--- src/rtl/alu_div_pkg.sv ---
// alu_div_pkg: shared ALU divider definitions.
// Holds the datapath width, iteration count, FSM state encoding, the
// divide-by-zero result constants and a two's-complement negate helper.
package alu_div_pkg;

  localparam int unsigned DATA_W   = 32;
  localparam int unsigned ITER_CNT = 32;
  localparam int unsigned CNT_W    = $clog2(ITER_CNT);

  typedef enum logic [1:0] {
    IDLE = 2'd0,
    RUN  = 2'd1,
    FIX  = 2'd2,
    DONE = 2'd3
  } div_state_e;

  // Results reported when the divisor is zero.
  localparam logic [DATA_W-1:0] DIV0_QUOTIENT  = '0;
  localparam logic [DATA_W-1:0] DIV0_REMAINDER = '0;
  localparam logic              DIV0_EXCEPTION = 1'b1;

  function automatic logic [DATA_W-1:0] negate(input logic [DATA_W-1:0] x);
    return ~x + DATA_W'(1);
  endfunction

endpackage

--- src/rtl/alu_div_step.sv ---
// alu_div_step: one combinational restoring-division iteration.
// Ports:
//   rem      - 33-bit partial remainder before this step
//   quo      - quotient/dividend shift register before this step
//   sub      - 33-bit two's-complement subtrahend (-divisor magnitude)
//   rem_next - partial remainder after this step
//   quo_next - shift register after this step (new quotient bit in [0])
module alu_div_step
  import alu_div_pkg::*;
(
  input  logic [DATA_W:0]   rem,
  input  logic [DATA_W-1:0] quo,
  input  logic [DATA_W:0]   sub,
  output logic [DATA_W:0]   rem_next,
  output logic [DATA_W-1:0] quo_next
);

  // One guard bit above the shifted remainder keeps the sign test exact
  // for any divisor magnitude up to 2^32-1.
  logic [DATA_W+1:0] rem_sh;
  logic [DATA_W+1:0] trial;

  always_comb begin
    rem_sh = {rem, quo[DATA_W-1]};
    trial  = rem_sh + {sub[DATA_W], sub};
    if (!trial[DATA_W+1]) begin
      rem_next = trial[DATA_W:0];
      quo_next = {quo[DATA_W-2:0], 1'b1};
    end else begin
      rem_next = rem_sh[DATA_W:0];
      quo_next = {quo[DATA_W-2:0], 1'b0};
    end
  end

endmodule

--- src/rtl/alu_div.sv ---
// alu_div: multi-cycle 32-bit restoring divider with start/ready handshake.
// Optional feature macro: ALU_DIV_SIGNED_EN (two's-complement operands).
// Ports:
//   clock, reset_n   - rising-edge clock, async active-low reset
//   in_start         - request, sampled only in IDLE
//   in_dividend      - dividend
//   in_divisor       - divisor
//   in_divisor_not   - bitwise NOT of in_divisor from the inverter stage
//   out_quotient     - quotient, held until replaced
//   out_remainder    - remainder, held until replaced
//   out_exception    - divide-by-zero flag
//   out_busy         - operation in progress (through FIX)
//   out_ready        - one-cycle completion pulse
module alu_div
  import alu_div_pkg::*;
(
  input  logic              clock,
  input  logic              reset_n,
  input  logic              in_start,
  input  logic [DATA_W-1:0] in_dividend,
  input  logic [DATA_W-1:0] in_divisor,
  input  logic [DATA_W-1:0] in_divisor_not,
  output logic [DATA_W-1:0] out_quotient,
  output logic [DATA_W-1:0] out_remainder,
  output logic              out_exception,
  output logic              out_busy,
  output logic              out_ready
);

  div_state_e        state_q, state_d;
  logic [CNT_W-1:0]  cnt_q, cnt_d;
  logic [DATA_W:0]   rem_q, rem_d;
  logic [DATA_W-1:0] quo_q, quo_d;
  logic [DATA_W:0]   sub_q, sub_d;
  logic [DATA_W-1:0] quotient_q, quotient_d;
  logic [DATA_W-1:0] remainder_q, remainder_d;
  logic              exception_q, exception_d;
  logic              busy_q, busy_d;
  logic              ready_q, ready_d;

  logic [DATA_W:0]   step_rem;
  logic [DATA_W-1:0] step_quo;
  logic              div_zero;
  logic [DATA_W-1:0] dvd_mag;
  logic [DATA_W:0]   sub_new;
  logic [DATA_W-1:0] fix_quo;
  logic [DATA_W-1:0] fix_rem;

`ifdef ALU_DIV_SIGNED_EN
  logic              neg_quo_q, neg_quo_d;
  logic              neg_rem_q, neg_rem_d;
  logic [DATA_W-1:0] dvs_mag;
`endif

  assign div_zero = (in_divisor == '0);

  // Operand preparation and result sign correction.
`ifdef ALU_DIV_SIGNED_EN
  always_comb begin
    dvd_mag = in_dividend[DATA_W-1] ? negate(in_dividend) : in_dividend;
    // The inverter stage already supplies ~divisor, so |divisor| of a
    // negative divisor is just in_divisor_not + 1.
    dvs_mag = in_divisor[DATA_W-1] ? (in_divisor_not + DATA_W'(1)) : in_divisor;
    sub_new = ~{1'b0, dvs_mag} + (DATA_W+1)'(1);
    fix_quo = neg_quo_q ? negate(quo_q) : quo_q;
    fix_rem = neg_rem_q ? negate(rem_q[DATA_W-1:0]) : rem_q[DATA_W-1:0];
  end
`else
  always_comb begin
    dvd_mag = in_dividend;
    // 33-bit -divisor: sign bit set above the inverted divisor, plus one.
    sub_new = {1'b1, in_divisor_not} + (DATA_W+1)'(1);
    fix_quo = quo_q;
    fix_rem = rem_q[DATA_W-1:0];
  end
`endif

  alu_div_step u_step (
    .rem      (rem_q),
    .quo      (quo_q),
    .sub      (sub_q),
    .rem_next (step_rem),
    .quo_next (step_quo)
  );

  // Next-state and output logic.
  always_comb begin
    state_d     = state_q;
    cnt_d       = cnt_q;
    rem_d       = rem_q;
    quo_d       = quo_q;
    sub_d       = sub_q;
    quotient_d  = quotient_q;
    remainder_d = remainder_q;
    exception_d = exception_q;
    busy_d      = busy_q;
    ready_d     = 1'b0;
`ifdef ALU_DIV_SIGNED_EN
    neg_quo_d   = neg_quo_q;
    neg_rem_d   = neg_rem_q;
`endif

    case (state_q)
      IDLE: begin
        if (in_start) begin
          if (div_zero) begin
            quotient_d  = DIV0_QUOTIENT;
            remainder_d = DIV0_REMAINDER;
            exception_d = DIV0_EXCEPTION;
            state_d     = DONE;
          end else begin
            rem_d   = '0;
            quo_d   = dvd_mag;
            sub_d   = sub_new;
            cnt_d   = '0;
            busy_d  = 1'b1;
            state_d = RUN;
`ifdef ALU_DIV_SIGNED_EN
            neg_quo_d = in_dividend[DATA_W-1] ^ in_divisor[DATA_W-1];
            neg_rem_d = in_dividend[DATA_W-1];
`endif
          end
        end
      end
      RUN: begin
        rem_d = step_rem;
        quo_d = step_quo;
        cnt_d = cnt_q + CNT_W'(1);
        if (cnt_q == CNT_W'(ITER_CNT - 1)) begin
          state_d = FIX;
        end
      end
      FIX: begin
        quotient_d  = fix_quo;
        remainder_d = fix_rem;
        exception_d = 1'b0;
        busy_d      = 1'b0;
        state_d     = DONE;
      end
      DONE: begin
        ready_d = 1'b1;
        state_d = IDLE;
      end
      default: state_d = IDLE;
    endcase
  end

  // State and output registers.
  always_ff @(posedge clock or negedge reset_n) begin
    if (!reset_n) begin
      state_q     <= IDLE;
      cnt_q       <= '0;
      rem_q       <= '0;
      quo_q       <= '0;
      sub_q       <= '0;
      quotient_q  <= '0;
      remainder_q <= '0;
      exception_q <= 1'b0;
      busy_q      <= 1'b0;
      ready_q     <= 1'b0;
`ifdef ALU_DIV_SIGNED_EN
      neg_quo_q   <= 1'b0;
      neg_rem_q   <= 1'b0;
`endif
    end else begin
      state_q     <= state_d;
      cnt_q       <= cnt_d;
      rem_q       <= rem_d;
      quo_q       <= quo_d;
      sub_q       <= sub_d;
      quotient_q  <= quotient_d;
      remainder_q <= remainder_d;
      exception_q <= exception_d;
      busy_q      <= busy_d;
      ready_q     <= ready_d;
`ifdef ALU_DIV_SIGNED_EN
      neg_quo_q   <= neg_quo_d;
      neg_rem_q   <= neg_rem_d;
`endif
    end
  end

  assign out_quotient  = quotient_q;
  assign out_remainder = remainder_q;
  assign out_exception = exception_q;
  assign out_busy      = busy_q;
  assign out_ready     = ready_q;

endmodule

--- config.mk ---
export PLATFORM = ihp-sg13g2
export DESIGN_NAME = alu_div
export DESIGN_NICKNAME = d
export VERILOG_FILES = /design/src/rtl/alu_div_pkg.sv /design/src/rtl/alu_div_step.sv /design/src/rtl/alu_div.sv
export SDC_FILE = /design/constraint.sdc
export NUM_CORES = 1
export LEC_CHECK = 0
export BUFFER_PORTS_ARGS = -buffer_cell sg13g2_buf_4
export CELL_PAD_IN_SITES_DETAIL_PLACEMENT = 1
export CELL_PAD_IN_SITES_GLOBAL_PLACEMENT = 1
export CORE_MARGIN = 25
export CORE_UTILIZATION = 40
export CTS_CLUSTER_DIAMETER = 80
export DETAILED_ROUTE_END_ITERATION = 8
export GPL_ROUTABILITY_DRIVEN = 0
export PLACE_DENSITY = 0.75
export SETUP_SLACK_MARGIN = 0.3
export SYNTH_ARGS = -nofsm -noshare
export SYNTH_HDL_FRONTEND = slang
export SYNTH_SLANG_ARGS = --single-unit
--- constraint.sdc ---
create_clock -name clock -period 3.7 [get_ports clock]
set_input_delay 0.74 -clock clock [delete_from_list [all_inputs] [get_ports clock]]
set_output_delay 0.74 -clock clock [all_outputs]
set_load 0.05 [all_outputs]
Yosys cells after proc, flatten, opt, wreduce, memory -nomap -nowiden
Cells that the tools add are included.

Flip-flop bits (word level): 172. Bits of input ports: 99. Output and inout bits: 67. Word-level logic and storage cells: 57.

$add $sub $neg: 3. Equal/unequal tests: 8. Multiplexer cells: 26. Bitwise operators: 1. Reduce and logical (&&, ||, !) cells: 9.

Operator list (number): 32-bit one-hot mux with 2 select lines (3); 32-bit two-way mux (4); 33-bit two-way mux (3); 33-bit one-hot mux with 2 select lines (1); 34-bit adder (1); 33-bit by 1-bit adder with 33-bit output, second input constant (1); 32-bit logical NOT (1); 3-bit AND reduction (4); 5-bit two-way mux (2); 5-bit one-hot mux with 2 select lines (1); 2-bit != test, second input constant (4); 2-bit one-hot mux with 4 select lines (1); 1-bit two-way mux (6); 2-bit two-way mux (3); 5-bit by 1-bit adder with 5-bit output, second input constant (1); 5-bit == test, second input constant (1); 2-bit == test, second input constant (2); 1-bit one-hot mux with 2 select lines (2); 2-bit nonzero test (2); 2-bit by 1-bit == test with 1-bit output, second input constant (1); 2-bit logical NOT (1); 2-bit AND reduction (1); 1-bit NOT (1).

Logic depth before layout (Yosys ltp)
Gate-level depths: netlist of the first run.

Word-level depth: 4. Mapped depth: 19. Gate-level depth less buffers: 16.

Hierarchy
A second synthesis of the first run with hierarchy kept.

Cells, all modules: 1145. Area total of the unflattened synthesis: 18836.8 µm².

Modules (own cells, without submodules): alu_div (instances 1, cells each 726, area each 14469.8 µm², seq. area each 8426.1 µm²); alu_div_step (instances 1, cells each 419, area each 4367.0 µm², seq. area each 0.0 µm²).

Worst setup path after synthesis of the first run
No wires, ideal clock.

Path type: input to register. Start: input port in_divisor_not[2]. End: register sub_q[29]. Library setup time: 0.123 ns. Arrival time: 2.677 ns. Data required time: 3.577 ns. Slack: 0.900 ns. Stages on the path: 17. Path buffers: 1. Cell sequence: nand3_1 > nor2_2 > and3_1 > and3_1 > nand3_1 > nor2_2 > nand3_1 > nor2_2 > nand3_1 > nor2_1 > and2_1 > nand3_1 > buf_1 > nor2_2 > nand4_1 > mux2_1 > o21ai_1.

Cells in the longest elaborated chain, start to end: 1.

RTL lines: from (decl) (line alu_div.sv:22) `input logic [DATA_W-1:0] in_divisor_not,`; 33-bit by 1-bit adder with 33-bit output (line alu_div.sv:72) `sub_new = {1'b1, in_divisor_not} + (DATA_W+1)'(1);`; to (signal assigned) (line alu_div.sv:170) `sub_q <= sub_d;`; to (decl) (line alu_div.sv:34) `logic [DATA_W:0] sub_q, sub_d;`.

Every way passes these cells. A chain may end at the register's enable or synchronous reset.

Final worst setup path of the first run
Start: input port in_divisor_not[1]. End: register sub_q[29].

The elaborated chain is that of the path after synthesis.

==> results of run 1 <==
## cell usage in the layout (no fill, tap or decap), types with 4 or more instances in the layout
| master | n |
|---|---|
| a21o_1 | 19 |
| nand2_1 | 239 |
| or2_1 | 10 |
| and2_1 | 55 |
| buf_16 | 16 |
| and3_1 | 9 |
| or4_1 | 4 |
| nor3_1 | 13 |
| nor2b_1 | 7 |
| inv_1 | 43 |
| buf_4 | 165 |
| nor2_1 | 93 |
| buf_8 | 33 |
| nand4_1 | 10 |
| nor2_2 | 22 |
| buf_1 | 128 |
| o21ai_1 | 188 |
| nor4_1 | 11 |
| nand3_1 | 24 |
| and4_1 | 5 |
| mux2_1 | 5 |
| a221oi_1 | 11 |
| xor2_1 | 33 |
| nand2b_1 | 17 |
| a22oi_1 | 9 |
| xnor2_1 | 70 |
| a21oi_1 | 91 |
| dfrbpq_1 | 172 |
## cells in the mapped netlist
cell type    n  share of area [%]
nor2b_1      7               0.34
buf_8        7               0.88
and3_1       9               0.61
a21o_1      19                1.3
nor4_2       1               0.12
mux2_1       5               0.48
and2_1      55                2.7
nand3b_1     1              0.068
nor3_1      13               0.63
and4_1       5               0.39
nor4_1      11               0.64
buf_4        3               0.23
nand2_1    239                9.2
nor2_1      93                3.6
a22oi_1      9               0.52
nand3_1     24                1.2
xor2_1      33                2.6
inv_1       31               0.90
o21ai_1    188                9.1
buf_16       4               0.97
nor3_2       2               0.17
a21oi_1     91                4.4
a21oi_2      2               0.15
or4_1        4               0.31
buf_1       91                3.5
nor2_2      22                1.3
or2_1       10               0.48
nand2b_1    17               0.82
a221oi_1    11               0.85
nand4_1     10               0.58
xnor2_1     70                5.4
dfrbpq_1   172                 45
buf_2       17               0.82
## layout make-up
type                       count  area (µm²)  share of cell area, %
timing repair buffer         295        3340                   14.9
multi-input combinational    951        8980                   39.9
clock inverter                12        65.3                  0.291
clock buffer                  49        1500                   6.69
sequential                   172        8430                   37.5
inverter                      31         169                  0.750
## repair_timing
item,4_1_cts,5_1_grt
gates resized for setup,0,2
setup endpoints to repair,0,10
setup buffers,0,0
## power by group through the flow
| stage | Clock, mW | Combinational, mW | Sequential [mW] |
|---|---|---|---|
| floorplan | 0 | 3.09 | 3.52 |
| global placement | 0 | 3.11 | 3.85 |
| detailed placement | 0 | 3.22 | 3.86 |
| CTS | 1.95 | 3.25 | 3.85 |
| global route | 2.04 | 3.64 | 3.92 |
| finish | 1.92 | 3.25 | 3.84 |
## worst paths after layout
kind	startpoint	slack, ns	depth (start not counted)	to
max reg2reg	sub_q[2]	0.71	18	rem_q[5]
min	out_quotient[19]	0.28	2	out_quotient[19]
min reg2reg	out_quotient[19]	0.28	2	out_quotient[19]
max in group asynchronous	reset_n	2.21	5	out_quotient[22]
max	in_divisor_not[1]	0.66	18	sub_q[29]
min in group asynchronous	reset_n	0.62	1	out_remainder[19]
## flip-flops by register name (all words and copies together) (netlist names)
| register | flops |
|---|---|
| cnt_q | 5 |
| fix_quo | 32 |
| out_busy | 1 |
| out_exception | 1 |
| out_quotient | 32 |
| out_ready | 1 |
| out_remainder | 32 |
| rem_q | 33 |
| state_q | 2 |
| sub_q | 33 |
## metrics by stage
stage / setup WS [ns] / cell area [µm²] / std cells / util (%)
CTS: 0.497 / 22500 / 1510 / 49.2
finish: 0.663 / 22500 / 1510 / 49.2
floorplan: 0.900 / 18800 / 1276 / -
detailed placement: 0.256 / 20900 / 1449 / 45.7
global route: 0.363 / 22500 / 1510 / 49.2
global placement: 0.343 / 20900 / 1449 / 45.7
## logic make-up (layout without fill, tap and decap cells)
| kind of cell | count (synthesis) | after routing | synth area share (%) |
|---|---|---|---|
| XOR/XNOR | 103 | 103 | 7.96 |
| AO/OA/AOI/OAI | 320 | 320 | 16.3 |
| buffers and inverters | 153 | 387 | 7.31 |
| multiplexers | 5 | 5 | 0.483 |
| flip-flops | 172 | 172 | 44.9 |
| AND/OR/NAND/NOR | 523 | 523 | 23.1 |
## worst max-delay path: stages
cell,delay [ns]
buf_4,0.07
nand3_1,0.17
buf_1,0.16
nor2_2,0.09
and3_1,0.17
and3_1,0.17
nand3_1,0.15
nor2_2,0.11
nand3_1,0.16
nor2_2,0.12
nand3_1,0.14
nor2_1,0.16
and2_1,0.17
nand3_1,0.19
nor2_2,0.14
nand4_1,0.16
mux2_1,0.17
o21ai_1,0.04
## routing by layer
| layer | vias up | global-route usage (%) | part of all wire (%) |
|---|---|---|---|
| Metal5 | - | 0 | 0 |
| Metal4 | 0 | 0.0476 | 1.1 |
| Metal3 | 79 | 11.3 | 41 |
| Metal2 | 4107 | 19.8 | 58 |
| Metal1 | 4811 | - | - |
==> metrics.txt, run 1 <==
Pre-antenna DRT Iters=4; post-route ant nets=0; Initial Utilization=41.1%; RSZ-0062 raised after global routing=false; outcome=finished with violations; Iter 0 DRT Violations=397; TritonCTS Sinks=172; Yosys warning count=1; CTS Buf Count=49; switching power=2.88 mW; hold crit path type=reg2reg; max cap viols=0; Detail Route Metal4 WL=434 µm; share of layout cells above drive strength 1=16.1%; num rows=56; Clock transition at path regs=0.03 ns; # diodes=0; Max VDD drop=0.00883 V; switching share of power=32.0%; GRT Overall Usage=7.56%; period utilization=82.1%; Slew Limit Headroom=84.1%; nets=1599; Via-to-Cell Ratio=5.96; total length of routed wires=41.0 mm; Critical Path AT=3.29 ns; n_taps=0; Worst Tran Pin Value=0.399 ns; vias in the first global route=9530; drt drc=0; global-route wire length before repair=64.9 mm; Crit. End Element=flop; proportion of power drawn by the clock network=21.3%; final hold slack=0.281 ns; Int Pwr=6.13 mW; Crit Path Max Fanout=4; core box area=45700 µm²; Filler Cell Count=3154; post-synthesis sequential area ratio=44.9%; initial antenna violation count=0; # hold bufs at CTS=0; die area=71100 µm²; per-cell routed wire length=27.2 µm; post-synthesis cell area=18800 µm²; Crit Path Class=in2reg; Die Ht=267 µm; fmax=329 MHz; later-pin clock latency in the skew report=0.38 ns; CTS tree=done; Boundary Pins=166; overall power=9.01 mW; post-layout minimum cycle time=3.04 ns; Metal2 WL=23.7 mm; Pwr Density=401 nW/µm²; Via Count=8997; post-synthesis register bit count=172; synthesis-to-layout area growth=19.7%; combinational share of power=36.1%; Metal3 WL=16.9 mm; largest net degree at the start of global routing=17; failing checks=fanout limit; Slew Viols, Final=0; Die W=267 µm; startpoint types=input pin; syn avg cell area=14.7 µm²; Setup TNS Final=0 ns; I/O Buffers=165; max-fanout violation count=1; Setup-failing EPs final=0; Mapped Nets=1375; DP Wirelength=32.5 mm; Worst EP required=3.95 ns; final hold violations=0; Cell variety after synth=33; gr ovfl total=0; Synth Instances=1276; sequential power share=42.6%; LEAKAGE=1460 nW; Root Driver=buf_8; CTS H-tree lvls=5; Clock Path Buffers=3; Clock Skew=0.00957 ns
Note: power is estimated with default switching activity, not from simulation.
==> run 2, diff against run 1 <==
- PLACE_DENSITY: 0.75 -> 0.78
- clock period: 3.7 -> 2.6 ns (I/O delays scaled with it)
==> metrics.txt, run 2 (synthesis gave the netlist of run 1 again) <==
outcome=finished with violations (unchanged); failing checks=fanout limit, setup timing (was fanout limit); drt drc=0 (unchanged); period utilization=106%; Most Crowded Layer GR=Metal2 (unchanged); hold path cells=2 (unchanged); vias in the first global route=10300 (was 9530); Via Count=9838 (was 8997); CTS tree=done (unchanged); synthesis-to-layout area growth=27.4% (was 19.7%); final instance area=23900 µm² (was 22500 µm²); final hold slack=0.283 ns (was 0.281 ns); Boundary Pins=166 (unchanged); Clock Path Buffers=3 (unchanged); Multi-input gate area=9130 µm² (was 8980 µm²); startpoint types=flop (was input pin); setup ws final=-0.166 ns (was 0.663 ns); placed instance area=21600 µm² (was 20900 µm²); nets=1726 (was 1599); Root Driver=buf_8 (unchanged); final cell utilization of the core=52.3% (was 49.2%); Metal3 Use GR=12.6% (was 11.3%); Iter 0 DRT Violations=512 (was 397); DP Wirelength=35.5 mm (was 32.5 mm); Pwr Density=595 nW/µm² (was 401 nW/µm²); Post-Place Worst Slack=-0.136 ns (was 0.256 ns); Detail Route Metal4 WL=904 µm (was 434 µm); Clock transition at path regs=0.03 ns (about the same); Metal4 Usage GRT=0.0417% (was 0.0476%); Initial Utilization=41.1% (unchanged); Pre-antenna DRT Iters=4 (unchanged); Clock Skew=0.0197 ns (was 0.00957 ns); largest net degree at the start of global routing=17 (unchanged); n_taps=0 (unchanged); Crit Path Class=reg2reg (was in2reg); total length of routed wires=47.6 mm (was 41.0 mm); Crit. End Element=flop (unchanged); post-route ant nets=0 (unchanged); share of layout cells above drive strength 1=19.8% (was 16.1%); Largest regs=rem_q: 33 flops, sub_q: 33 flops (unchanged); RSZ-0062 raised after global routing=true (was false); CTS H-tree lvls=5 (unchanged); GRT Overall Usage=8.63% (was 7.56%); GR Util Metal2=23.0% (was 19.8%); Filler Cell Count=3160 (was 3154); LEAKAGE=1360 nW (was 1460 nW); commonest non-fill, non-tap cells in the layout=nand2_1, buf_1, o21ai_1, buf_4, dfrbpq_1 (was nand2_1, o21ai_1, dfrbpq_1, buf_4, buf_1); final hold violations=0 (unchanged); num rows=56 (unchanged); CTS Buf Count=49 (unchanged); commonest non-fill, non-tap cell in the layout=nand2_1 (unchanged); Crit Path Max Fanout=4 (unchanged); gr ovfl total=0 (unchanged); hold crit path type=reg2reg (unchanged); Metal2 WL=27.7 mm (was 23.7 mm); die area=71100 µm² (unchanged); Slew Limit Headroom=76.9% (was 84.1%); I/O Buffers=165 (unchanged); later-pin clock latency in the skew report=0.38 ns (about the same); Worst Tran Pin Value=0.578 ns (was 0.399 ns); Max VDD drop=0.0142 V (was 0.00883 V); per-cell routed wire length=29.1 µm (was 27.2 µm); post-layout minimum cycle time=2.77 ns; max cap viols=0 (unchanged); # diodes=0 (unchanged); Seq. cell area=8440 µm² (was 8430 µm²); Via-to-Cell Ratio=6.01 (was 5.96); core box area=45700 µm² (unchanged); max-fanout violation count=1 (unchanged); global-route wire length before repair=72.9 mm (was 64.9 mm); initial antenna violation count=0 (unchanged); Setup-failing EPs final=33 (was 0); Slew Viols, Final=0 (unchanged); Die W=267 µm (unchanged); Metal3 WL=19.0 mm (was 16.9 mm); Critical Path AT=3.01 ns (was 3.29 ns); fmax=362 MHz; TritonCTS Sinks=172 (unchanged); Die Ht=267 µm (unchanged); Worst EP required=2.85 ns (was 3.95 ns); R2R depth=21 (was 18)
run 2: cell count changes in the layout (fill, tap and decap cells not counted), moves of 7 or more:
cell      delta
buf_8       +16
nor3_1       -7
buf_1       +85
dfrbpq_2     +7
nor3_2       +7
nor2_1      -10
dfrbpq_1     -7
buf_2       +23
nor2_2      +10
run 2: metal layers:
metal   up-vias  part of all wire [%]
Metal5        -                     0
Metal4        0                   1.9
Metal3      154                    40
Metal2     4609                    58
Metal1     5075                     -
run 2: worst paths after layout:
| path | from | endpoint | slack, ns |
|---|---|---|---|
| setup / recovery | fix_quo[31] | rem_q[1] | -0.17 |
| hold / removal | out_remainder[7] | out_remainder[7] | 0.28 |
| setup reg to reg | fix_quo[31] | rem_q[1] | -0.17 |
| hold reg to reg | out_remainder[7] | out_remainder[7] | 0.28 |
| max in group asynchronous | reset_n | fix_quo[23] | 1.49 |
| min in group asynchronous | reset_n | sub_q[19] | 0.40 |
run 2: cell type report:
| class | count | area share (%) |
|---|---|---|
| Clock buffer | 49 | 6.29 |
| Clock inverter | 12 | 0.273 |
| Inverter | 31 | 0.705 |
| Multi-Input combinational cell | 951 | 38.2 |
| Sequential cell | 172 | 35.3 |
| Timing Repair Buffer | 422 | 19.3 |
run 2: critical path: stages (launching register included):
cell and delay [ns]:
dfrbpq_2 0.19, buf_1 0.08, a21oi_2 0.09, nor3_1 0.06, a221oi_1 0.20, o21ai_1 0.17
a221oi_1 0.24, buf_2 0.15, o21ai_1 0.09, buf_4 0.10, a21oi_2 0.06, o21ai_1 0.08
o21ai_1 0.13, a21oi_1 0.09, a21o_1 0.12, xor2_1 0.19, buf_2 0.17, buf_8 0.09
buf_1 0.10, nor2_2 0.04, xnor2_1 0.09, o21ai_1 0.10
run 2: metrics by stage:
stage                     TNS, ns  std cells  power (mW)
final                       -2.21       1637        14.2
after CTS                 -0.0925       1617        13.8
after detailed placement    -3.33       1527        10.7
after global routing        -9.27       1637        15.1
after global placement     -0.218       1527        10.4
after floorplan                 0       1276        9.49
run 2: power breakdown:
group          switching [mW]  total [mW]  internal [mW]
Sequential              0.615        5.44           4.82
Combinational            3.20        6.05           2.85
Clock                   0.902        2.74           1.84
run 2: what timing repair did:
item	in CTS	in global routing
setup buffers	29	20
pin swaps	18	33
hold buffers	0	0
setup endpoints to repair	34	48
cloned	0	0
resized for setup	19	40
==> run 3, diff against run 2 <==
--- a/config.mk
+++ b/config.mk
@@ -16,4 +16,5 @@
 export PLACE_DENSITY = 0.78
 export SETUP_SLACK_MARGIN = 0.3
+export SKIP_LAST_GASP = 1
 export SYNTH_ARGS = -nofsm -noshare
 export SYNTH_HDL_FRONTEND = slang
==> constraint.sdc (replaced) <==
create_clock -name clock -period 2.6 [get_ports clock]
set_input_delay 0.26 -clock clock [delete_from_list [all_inputs] [get_ports clock]]
set_output_delay 0.26 -clock clock [all_outputs]
set_load 0.05 [all_outputs]
==> metrics.txt, run 3 (synthesis gave the netlist of run 1 again) <==
Slew Limit Headroom=81.0% (was 76.9%); sequential power share=37.8% (was 38.2%); synthesis-to-layout area growth=26.5% (was 27.4%); initial antenna violation count=0 (unchanged); die area=71100 µm² (unchanged); hold crit path type=in2reg (was reg2reg); Die Ht=267 µm (unchanged); Pwr Density=609 nW/µm² (was 595 nW/µm²); RSZ-0062 raised after global routing=true (unchanged); per-cell routed wire length=29.2 µm (was 29.1 µm); Worst EP required=2.84 ns (was 2.85 ns); n_taps=0 (unchanged); total length of routed wires=47.3 mm (was 47.6 mm); Root Driver=buf_8 (unchanged); Clock Path Buffers=3 (unchanged); Slew Viols, Final=0 (unchanged); switching power=4.82 mW (was 4.72 mW); GR Util Metal2=22.4% (was 23.0%); failing checks=fanout limit, setup timing (unchanged); vias in the first global route=10100 (was 10300); Most Crowded Layer GR=Metal2 (unchanged); Die W=267 µm (unchanged); Setup TNS Final=-2.51 ns (was -2.21 ns); Via-to-Cell Ratio=6.05 (was 6.01); Post-Place Worst Slack=-0.135 ns (was -0.136 ns); drt drc=0 (unchanged); core box area=45700 µm² (unchanged); Largest regs=rem_q: 33 flops, sub_q: 33 flops (unchanged); max-fanout violation count=1 (unchanged); # diodes=0 (unchanged); LEAKAGE=1370 nW (was 1360 nW); non-filler cells, final=1621 (was 1637); Metal2 WL=27.3 mm (was 27.7 mm); Pre-antenna DRT Iters=5 (was 4); Crit Path Max Fanout=3 (was 4); setup ws final=-0.141 ns (was -0.166 ns); Metal3 Use GR=12.1% (was 12.6%); share of layout cells above drive strength 1=20.1% (was 19.8%); GRT Overall Usage=8.39% (was 8.63%); DP Wirelength=35.4 mm (was 35.5 mm); Via Count=9812 (was 9838); Initial Utilization=41.1% (unchanged); nets=1710 (was 1726); proportion of power drawn by the clock network=19.0% (was 19.3%); final hold violations=0 (unchanged); combinational share of power=43.2% (was 42.5%); outcome=finished with violations (unchanged); CTS Buf Count=49 (unchanged); Critical Path AT=2.98 ns (was 3.01 ns); later-pin clock latency in the skew report=0.38 ns (about the same); fmax=365 MHz (was 362 MHz); Max VDD drop=0.00575 V (was 0.0142 V); Int Pwr=9.63 mW (was 9.51 mW); post-route ant nets=0 (unchanged); Boundary Pins=166 (unchanged); Crit Path Class=reg2reg (unchanged); startpoint types=flop (unchanged); Detail Route Metal4 WL=1.04 mm (was 904 µm); Metal4 Usage GRT=0.0536% (was 0.0417%); switching share of power=33.3% (was 33.2%); commonest non-fill, non-tap cell in the layout=nand2_1 (unchanged); CTS H-tree lvls=5 (unchanged); Clock Skew=0.0133 ns (was 0.0197 ns); post-layout minimum cycle time=2.74 ns (was 2.77 ns); TritonCTS Sinks=172 (unchanged); global-route wire length before repair=71.4 mm (was 72.9 mm); I/O Buffers=165 (unchanged); period utilization=105% (was 106%); largest net degree at the start of global routing=17 (unchanged); gr ovfl total=0 (unchanged); # hold bufs at CTS=0 (unchanged); cell total after placement=1496 (was 1527); R2R Setup Slk=-0.14 ns (was -0.17 ns); Worst Tran Pin Value=0.477 ns (was 0.578 ns); max cap viols=0 (unchanged); Clock transition at path regs=0.03 ns (about the same); Crit. End Element=flop (unchanged); final cell utilization of the core=51.9% (was 52.3%); Setup-failing EPs final=34 (was 33); num rows=56 (unchanged); commonest non-fill, non-tap cells in the layout=nand2_1, buf_1, o21ai_1, buf_4, dfrbpq_1 (unchanged); CTS tree=done (unchanged); Metal3 WL=18.9 mm (was 19.0 mm); Iter 0 DRT Violations=546 (was 512)
## run 3: repair_timing
action | CTS | global route
setup buffers | 48 | 16
pin swaps | 40 | 30
endpoints found under the setup margin | 34 | 43
gates resized for setup | 37 | 23
## run 3: through the flow
| step | power [mW] | area [µm²] | hold slack (ns) |
|---|---|---|---|
| 2_1_floorplan | 9.48 | 18800 | 0.272 |
| 3_3_place_gp | 10.3 | 21400 | 0.275 |
| 3_5_place_dp | 10.6 | 21400 | 0.278 |
| 4_1_cts | 14.0 | 23500 | 0.0668 |
| 5_1_grt | 15.3 | 23700 | 0.0778 |
| 6_report | 14.5 | 23700 | 0.0948 |
## run 3: power groups by stage
stage	Clock (mW)	Combinational, mW	Sequential [mW]
2_1_floorplan	0	4.46	5.02
3_3_place_gp	0	4.94	5.41
3_5_place_dp	0	5.15	5.45
4_1_cts	2.77	5.76	5.44
5_1_grt	2.90	6.83	5.55
6_report	2.75	6.24	5.46
## run 3: layer usage
metal,up-vias,part of all wire (%)
Metal4,0,2.2
Metal1,5051,-
Metal3,183,40
Metal5,-,0
Metal2,4578,58
## run 3: critical path: stages, from the launching register on
cell	delay, ns
dfrbpq_2	0.20
xor2_1	0.16
nand4_1	0.19
nor4_2	0.16
a22oi_1	0.08
buf_2	0.11
a221oi_1	0.18
nor3_2	0.09
buf_1	0.08
buf_2	0.07
buf_2	0.08
buf_1	0.07
buf_1	0.07
buf_2	0.08
buf_1	0.06
buf_1	0.06
buf_1	0.07
buf_1	0.06
buf_2	0.07
buf_1	0.07
buf_2	0.08
buf_1	0.06
buf_2	0.08
nor2_2	0.07
xnor2_1	0.11
nor2_2	0.05
xnor2_1	0.09
o21ai_1	0.08
## run 3: worst paths after layout
check,startpoint,end,cells after the start
max,sub_q[13],rem_q[26],27
min,in_divisor_not[28],sub_q[28],3
max reg2reg,sub_q[13],rem_q[26],27
min reg2reg,out_quotient[26],out_quotient[26],2
max in group asynchronous,reset_n,sub_q[8],4
min in group asynchronous,reset_n,out_remainder[22],1
## run 3: cell type report
class,instances,area (µm²)
timing repair buffer,406,4450
clock inverter,12,65.3
sequential,172,8460
inverter,31,169
fill,3184,22000
multi-input combinational,951,9100
clock buffer,49,1500
